$ cat src/rtl/lsu_mem_port.sv
// lsu_mem_port: load/store initiator driving the data port of the single-cycle-read RAM.
// Optional macro LSU_MISALIGN_SPLIT_EN: doubleword-crossing accesses split into two beats.
module lsu_mem_port (
  input  logic        clk,
  input  logic        rst_n,
  input  logic        req_valid,
  output logic        req_ready,
  input  logic        req_wen,
  input  logic [1:0]  req_size,
  input  logic        req_unsigned,
  input  logic [63:0] req_addr,
  input  logic [63:0] req_wdata,
  output logic        resp_valid,
  input  logic        resp_ready,
  output logic [63:0] resp_rdata,
  output logic        resp_misalign,
  output logic        mem_rd_ena,
  output logic        mem_wr_ena,
  output logic [7:0]  byte_enable,
  output logic [63:0] mem_addr,
  output logic [63:0] mem_wr_data,
  input  logic [63:0] mem_rd_data,
  output logic [1:0]  dbg_state
);

  // Handshakes: req_* and resp_* transfer on a rising edge where valid && ready;
  // a valid side holds its payload stable until that edge.

  localparam int REG_BUS = 64;

  typedef enum logic [1:0] {IDLE, BEAT0, BEAT1, RESP} state_t;

  state_t                 state;
  logic [REG_BUS-1:0]     addr_q;
  logic [2*REG_BUS-1:0]   wdata_sh_q;
  logic                   wen_q;
  logic [1:0]             size_q;
  logic                   uns_q;
  logic [15:0]            mask_q;
  logic                   err_q;
  logic [REG_BUS-1:0]     lo_q;
  logic [REG_BUS-1:0]     hi_q;

  logic [7:0]             lane_mask_c;
  logic                   misalign_c;
  logic [15:0]            mask_c;
  logic [2*REG_BUS-1:0]   wdata_sh_c;

  always_comb begin
    lane_mask_c = 8'h00;
    misalign_c  = 1'b0;
    unique case (req_size)
      2'd0: lane_mask_c = 8'h01;
      2'd1: begin lane_mask_c = 8'h03; misalign_c = req_addr[0];    end
      2'd2: begin lane_mask_c = 8'h0F; misalign_c = |req_addr[1:0]; end
      default: begin lane_mask_c = 8'hFF; misalign_c = |req_addr[2:0]; end
    endcase
`ifdef LSU_MISALIGN_SPLIT_EN
    misalign_c = 1'b0;
`endif
  end

  assign mask_c     = {8'h00, lane_mask_c} << req_addr[2:0];
  assign wdata_sh_c = {64'h0, req_wdata} << {req_addr[2:0], 3'b000};

  // A rejected access still passes through BEAT0 with all enables off, so its
  // response lands on the same edge as an aligned single-beat access.
  always_ff @(posedge clk or negedge rst_n) begin
    if (!rst_n) begin
      state      <= IDLE;
      addr_q     <= '0;
      wdata_sh_q <= '0;
      wen_q      <= 1'b0;
      size_q     <= 2'd0;
      uns_q      <= 1'b0;
      mask_q     <= '0;
      err_q      <= 1'b0;
      lo_q       <= '0;
      hi_q       <= '0;
    end else begin
      unique case (state)
        IDLE: begin
          if (req_valid) begin
            addr_q     <= req_addr;
            wdata_sh_q <= wdata_sh_c;
            wen_q      <= req_wen;
            size_q     <= req_size;
            uns_q      <= req_unsigned;
            mask_q     <= mask_c;
            err_q      <= misalign_c;
            lo_q       <= '0;
            hi_q       <= '0;
            state      <= BEAT0;
          end
        end
        BEAT0: begin
          if (!wen_q && !err_q) lo_q <= mem_rd_data;
`ifdef LSU_MISALIGN_SPLIT_EN
          state <= (!err_q && (mask_q[15:8] != 8'h00)) ? BEAT1 : RESP;
`else
          state <= RESP;
`endif
        end
        BEAT1: begin
          if (!wen_q) hi_q <= mem_rd_data;
          state <= RESP;
        end
        default: begin
          if (resp_ready) state <= IDLE;
        end
      endcase
    end
  end

  logic               beat0;
  logic               beat1;
  logic               active;
  logic [REG_BUS-1:0] dw_addr;
  logic [REG_BUS-1:0] shifted;
  logic [REG_BUS-1:0] load_ext;

  assign beat0   = (state == BEAT0) && !err_q;
  assign beat1   = (state == BEAT1);
  assign active  = beat0 || beat1;
  assign dw_addr = {addr_q[63:3], 3'b000};

  assign mem_rd_ena  = active && !wen_q;
  assign mem_wr_ena  = active && wen_q;
  assign byte_enable = beat1 ? mask_q[15:8] : (beat0 ? mask_q[7:0] : 8'h00);
  assign mem_addr    = beat1 ? dw_addr + 64'd8 : (beat0 ? dw_addr : '0);
  assign mem_wr_data = beat1 ? wdata_sh_q[127:64] : (beat0 ? wdata_sh_q[63:0] : '0);

  always_comb begin
    shifted  = 64'({hi_q, lo_q} >> {addr_q[2:0], 3'b000});
    load_ext = shifted;
    unique case (size_q)
      2'd0: load_ext = {{56{~uns_q & shifted[7]}},  shifted[7:0]};
      2'd1: load_ext = {{48{~uns_q & shifted[15]}}, shifted[15:0]};
      2'd2: load_ext = {{32{~uns_q & shifted[31]}}, shifted[31:0]};
      default: load_ext = shifted;
    endcase
  end

  assign req_ready     = (state == IDLE) && rst_n;
  assign resp_valid    = (state == RESP);
  assign resp_misalign = (state == RESP) && err_q;
  assign resp_rdata    = ((state == RESP) && !wen_q && !err_q) ? load_ext : '0;
  assign dbg_state     = state;

endmodule

$ cat config.mk
export PLATFORM = asap7
export DESIGN_NAME = lsu_mem_port
export DESIGN_NICKNAME = d
export VERILOG_FILES = /design/src/rtl/lsu_mem_port.sv
export SDC_FILE = /design/constraint.sdc
export NUM_CORES = 1
export LEC_CHECK = 0
export ABC_CLOCK_PERIOD_IN_PS = 920
export BUFFER_PORTS_ARGS = -buffer_cell BUFx2_ASAP7_75t_R
export CAP_MARGIN = 25
export CORE_MARGIN = 1.5
export CORE_UTILIZATION = 40
export CORNER = BC
export DETAILED_ROUTE_END_ITERATION = 12
export SLEW_MARGIN = 10
export SYNTH_ARGS = -nofsm -noshare
export SYNTH_HDL_FRONTEND = slang
export SYNTH_SLANG_ARGS = --single-unit
export TNS_END_PERCENT = 100
$ cat constraint.sdc
# times in ps, capacitances in fF
create_clock -name clk -period 920 [get_ports clk]
set_clock_uncertainty 20 [all_clocks]
set_input_delay 230 -clock clk [delete_from_list [all_inputs] [get_ports clk]]
set_output_delay 230 -clock clk [all_outputs]
set_load 5 [all_outputs]
## Word level (Yosys, flattened, before mapping)

Index checks and enable logic that the tools add are counted.

- Add/sub/neg operators: 1
- Eq/ne operators: 10
- Shift-type cells: 3
- Mux-type cells: 18
- Bitwise operators: 4
- Reduce and logical (&&, ||, !) cells: 24

Operator list:

| operator | number |
|---|---|
| 2-to-1 mux 64 bit | 8 |
| one-hot mux 64 bit (2 select lines) | 2 |
| one-hot mux 64 bit (3 select lines) | 1 |
| << shifter 64 x 6 -> 128 bit | 1 |
| >> shifter 128 x 6 -> 64 bit | 1 |
| adder 64 x 4 -> 64 bit, second input constant | 1 |
| one-hot mux 8 bit (3 select lines) | 1 |
| 2-to-1 mux 8 bit | 2 |
| << shifter 8 x 3 -> 16 bit | 1 |
| equality test 2 bit, second input constant | 4 |
| logical AND 1 bit | 8 |
| equality test 2 x 1 -> 1 bit, second input constant | 3 |
| zero test 2 bit | 3 |
| inequality test 2 bit, second input constant | 3 |
| AND reduction 3 bit | 2 |
| 2-to-1 mux 2 bit | 2 |
| one-hot mux 2 bit (2 select lines) | 1 |
| AND reduction 2 bit | 2 |
| nonzero test 2 bit | 2 |
| OR reduction 2 bit | 2 |
| bitwise AND 1 bit | 3 |
| one-hot mux 1 bit (3 select lines) | 1 |
| nonzero test 3 bit | 1 |
| OR reduction 3 bit | 1 |
| other kinds (3) | 4 |

- Flip-flop bits (word level): 343
- Bits of input ports: 200
- Output and inout bits: 207
- Word-level logic and storage cells: 70

## Logic depth before layout (Yosys ltp)

- Word-level depth: 4
- Mapped depth: 10
- Depth with buffers taken out: 6

## Least setup slack after synthesis

No wires, ideal clock.

- Path type: reg-to-output
- Start: register addr_q[4]
- End: output port mem_addr[63]
- Data arrival time: 269.0 ps
- Data required time: 670.0 ps
- Path slack: 401.0 ps
- Stages on the path, launching flop included: 8
- Path buffers: 1
- Cell sequence: DFFASRHQNx1 BUFx6f OR5x1 OR4x2 OR4x1 OR4x2 OA211x2 OR3x1

- Cells in the longest elaborated chain, start to end: 2

RTL lines:

| what | line | text |
|---|---|---|
| start: declaration | 34 | `logic [REG_BUS-1:0] addr_q;` |
| start signal: assignment | 84 | `addr_q <= req_addr;` |
| adder 64 x 4 -> 64 bit | 130 | `assign mem_addr = beat1 ? dw_addr + 64'd8 : (beat0 ? dw_addr : '0);` |
| 2-to-1 mux 64 bit | 130 |  |
| end: declaration | 20 | `output logic [63:0] mem_addr,` |

No other way between the ends.

## Worst setup path after layout

- Start: register addr_q[0]
- End: output port resp_rdata[62]

- Cells in the longest elaborated chain, start to end: 4
- Elaborated cells on any way between the ends: 6
- Classes of those cells: shift: 1; mux: 2; bitwise: 3

RTL lines:

| what | line | text |
|---|---|---|
| >> shifter 128 x 6 -> 64 bit (*) | 134 | `shifted = 64'({hi_q, lo_q} >> {addr_q[2:0], 3'b000});` |
| bitwise AND 1 bit, on equally long branches | 139, 137, 138 |  |
| one-hot mux 64 bit (3 select lines) (*) | 136 | `unique case (size_q)` |
| 2-to-1 mux 64 bit (*) | 147 | `assign resp_rdata = ((state == RESP) && !wen_q && !err_q) ? load_ext : '0;` |
| end: declaration | 15 | `output logic [63:0] resp_rdata,` |

Mark *: on every way between the ends. The rest lies on a longest branch, timed or not.

==> impl_metrics.ini <==
[pwr]
p_comb_share_pct = 58.4
switching_share_pct = 45.2
p_sw_w = 0.00166
power_leakage_nw = 191
p_int_w = 0.00201
p_per_area_nw_per_um2 = 9780
p_seq_share_pct = 29.7
irDropWorstVdd_v = 0.00268
power_frac_clock_pct = 11.9

[setup_path]
crit_chain = BUFx6f > INVx2 > OA211x2 > OR3x1 > OA211x2 > AO221x1 > OA21x2 > BUFx2
path_buf_inv = 3
cp-startpoint = addr_q[0]$_DFFE_PN0P_
cp_top_family = compound AO/OA/AOI/OAI gates
rrSetupSlack_ps = 409
cp_slowest_cell = INVx2
crit_path_max_incr_delay_ps = 82
startpoint_type = flip-flop
r2r-start = dbg_state[1]$_DFFE_PN0P_
critical_path_required_ps = 670
crit_arrival_ps = 523
end_kind = output port
crit_path_frequent_cell = OA211x2
worstSetupPathType = reg2out
reg2reg_to = hi_q[11]$_DFFE_PN0P_
crit_fanout = 98
r2r_cells = 6

[synthesis]
synth_common_cells = DFFASRHQNx1, AO21x1, BUFx2, INVx1, OA211x2
synthDistinctLibCells = 32
syn_area_um2 = 330
yosysSeqAreaShare_pct = 37.5
synth_top_area_share_pct = 37.5
synth-seq-cells = 326
synth_area_leaders = DFFASRHQNx1, AO21x1, OA211x2
syn_inst = 2547
synth-main-ff-cell = DFFASRHQNx1
avgSynthCellArea_um2 = 0.129
async_flop_share_pct = 100
yosys_warnings = 1
yosysTopAreaCell = DFFASRHQNx1
post-synth-top-count-cell = DFFASRHQNx1

[floorplan]
core_area_um2 = 813
die_w_um = 31.7
start_util_pct = 40.6
num_io_pins = 407
die_area_um2 = 1010
die_y_um = 31.7
row_count = 105

[outcome]
violations = slew limit
status = finished, violations left

[timing]
rsz0062_at_grt = no
finalSetupViolCount = 0
tns_ps = 0
slew_viol_final = 44
slew_headroom_pct = -9.53
min_period_ps = 773
hold_viol_final = 0
fin_crit_sh_pct = 84.0
setup_ws_ps = 147
tightestPinTransition_ps = 350
fmax_ghz = 1.29

[finish]
drive_gt1_share_pct = 33.8
diodes = 0
area_growth_pct = 13.8
nFillCells = 4340
final_nets = 3276
design_area_um2 = 375
final_cell_count_no_fill = 3353

[placed_design]
hpwl_um = 8190
dp_cells = 3314
port_buffers = 403
pre_cts_ws_ps = 248
globalplace.congestion = 0.593
postPlaceCellArea_um2 = 366

[clock_tree]
cts_setup_buffers = 0
cts_tree = done
ctsHtreeMaxLevel = 1
clockRootBuffer = BUFx8
cts.hold.buffers_added = 0
cts_buffers = 20
cts_sinks = 326
clock_latency_ps = 71
cts_resized = 0
clkSlewWorstSetupHoldPaths_ps = 16
clockBufferDepth = 3

[drt]
route.detailed.drc = 0
wl_um = 11100
route.m3.wl_um = 5490
first_pass_iters = 4
wl_per_cell_um = 3.30
drtIter0Drc = 899
num_vias = 28635
routed_via_density = 8.54
routed-wl-m4_um = 1320
wl_m2_um = 3640
drtAntennaViolNets = 0

[global_routing]
grt_max_degree = 115
grt_pass1_vias = 24692
grt.overflow.total = 0
grt_usage_pct = 12.6
grt_first_pass_wirelength_um = 15800

[worst_hold_path]
min_to = mask_q[0]$_DFFE_PN0P_
min_from = mask_q[0]$_DFFE_PN0P_
holdCritPathClass = reg2reg
whs_path_depth = 1

[run]
drv_cap = 0
-- layout make-up --
cell class                 instances  area (um2)  area share, %
tap                              263        7.67           2.04
clock buffer                      29        7.36           1.96
tie                              329        14.4           3.84
multi-input combinational       1713         177           47.1
clock inverter                     7        1.17          0.311
timing repair buffer             436        33.4           8.91
sequential                       326         124           32.9
inverter                         250        11.0           2.92
-- stage by stage --
stage	util, %	power (W)	hold WS [ps]
6_report	46.2	0.00367	20.8
5_1_grt	46.2	0.00376	21.7
4_1_cts	46.0	0.00363	20.8
3_5_place_dp	45.0	0.00320	20.6
3_3_place_gp	45.0	0.00318	20.3
2_1_floorplan	-	0.00282	19.3
-- kinds of logic (layout without fill, tap and decap cells) --
kind of cell / after synthesis / after routing / share of synthesized area, %
compound gates: 1061 / 1061 / 35.8
simple gates: 651 / 651 / 17.6
buf+inv: 506 / 722 / 9.02
flops: 326 / 326 / 37.5
other cells: 2 / 329 / 0.0265
fa+ha+maj: 1 / 1 / 0.0398
-- state kept, by name, indices dropped and copies added (netlist names) --
name	flops
addr_q	64
dbg_state	2
err_q	1
hi_q	56
lo_q	64
mask_q	15
size_q	2
uns_q	1
wdata_sh_q	120
wen_q	1
-- layer usage --
layer,up-vias,share of wire (%),GRT usage (%)
M7,-,0,0
M6,0,0,0
M5,0,5.6,4.00
M4,340,12,3.61
M3,2292,50,26.2
M2,16181,33,27.6
M1,9822,-,-
-- power by group through the flow --
stage | Combinational (W) | Clock, W | Sequential (W)
after floorplan | 0.00179 | 0 | 0.00103
after global placement | 0.00209 | 0 | 0.00110
after detailed placement | 0.00210 | 0 | 0.00110
after CTS | 0.00210 | 0.000441 | 0.00109
after global routing | 0.00220 | 0.000457 | 0.00110
final | 0.00214 | 0.000438 | 0.00109
-- worst max path at each step --
stage                     end  slack, ps  cells after the start
2_1_floorplan    mem_addr[63]        401                      7
3_3_place_gp   resp_rdata[62]        259                      8
3_5_place_dp   resp_rdata[62]        248                      8
4_1_cts        resp_rdata[62]        173                      8
5_1_grt        resp_rdata[62]        136                      8
6_report       resp_rdata[62]        147                      8
-- cell usage in the layout, fill, tap and decap left out, types with 95 or more instances in the layout --
master       instances
INVx1              248
AO21x1             303
DFFASRHQNx1        326
NAND2x1            167
NOR2x1              95
AO32x1              96
BUFx2              407
AND2x2             134
OA211x2            214
OA21x2             163
OAI22x1            103
TIEHIx1            326
Note: power is estimated with default switching activity, not from simulation.
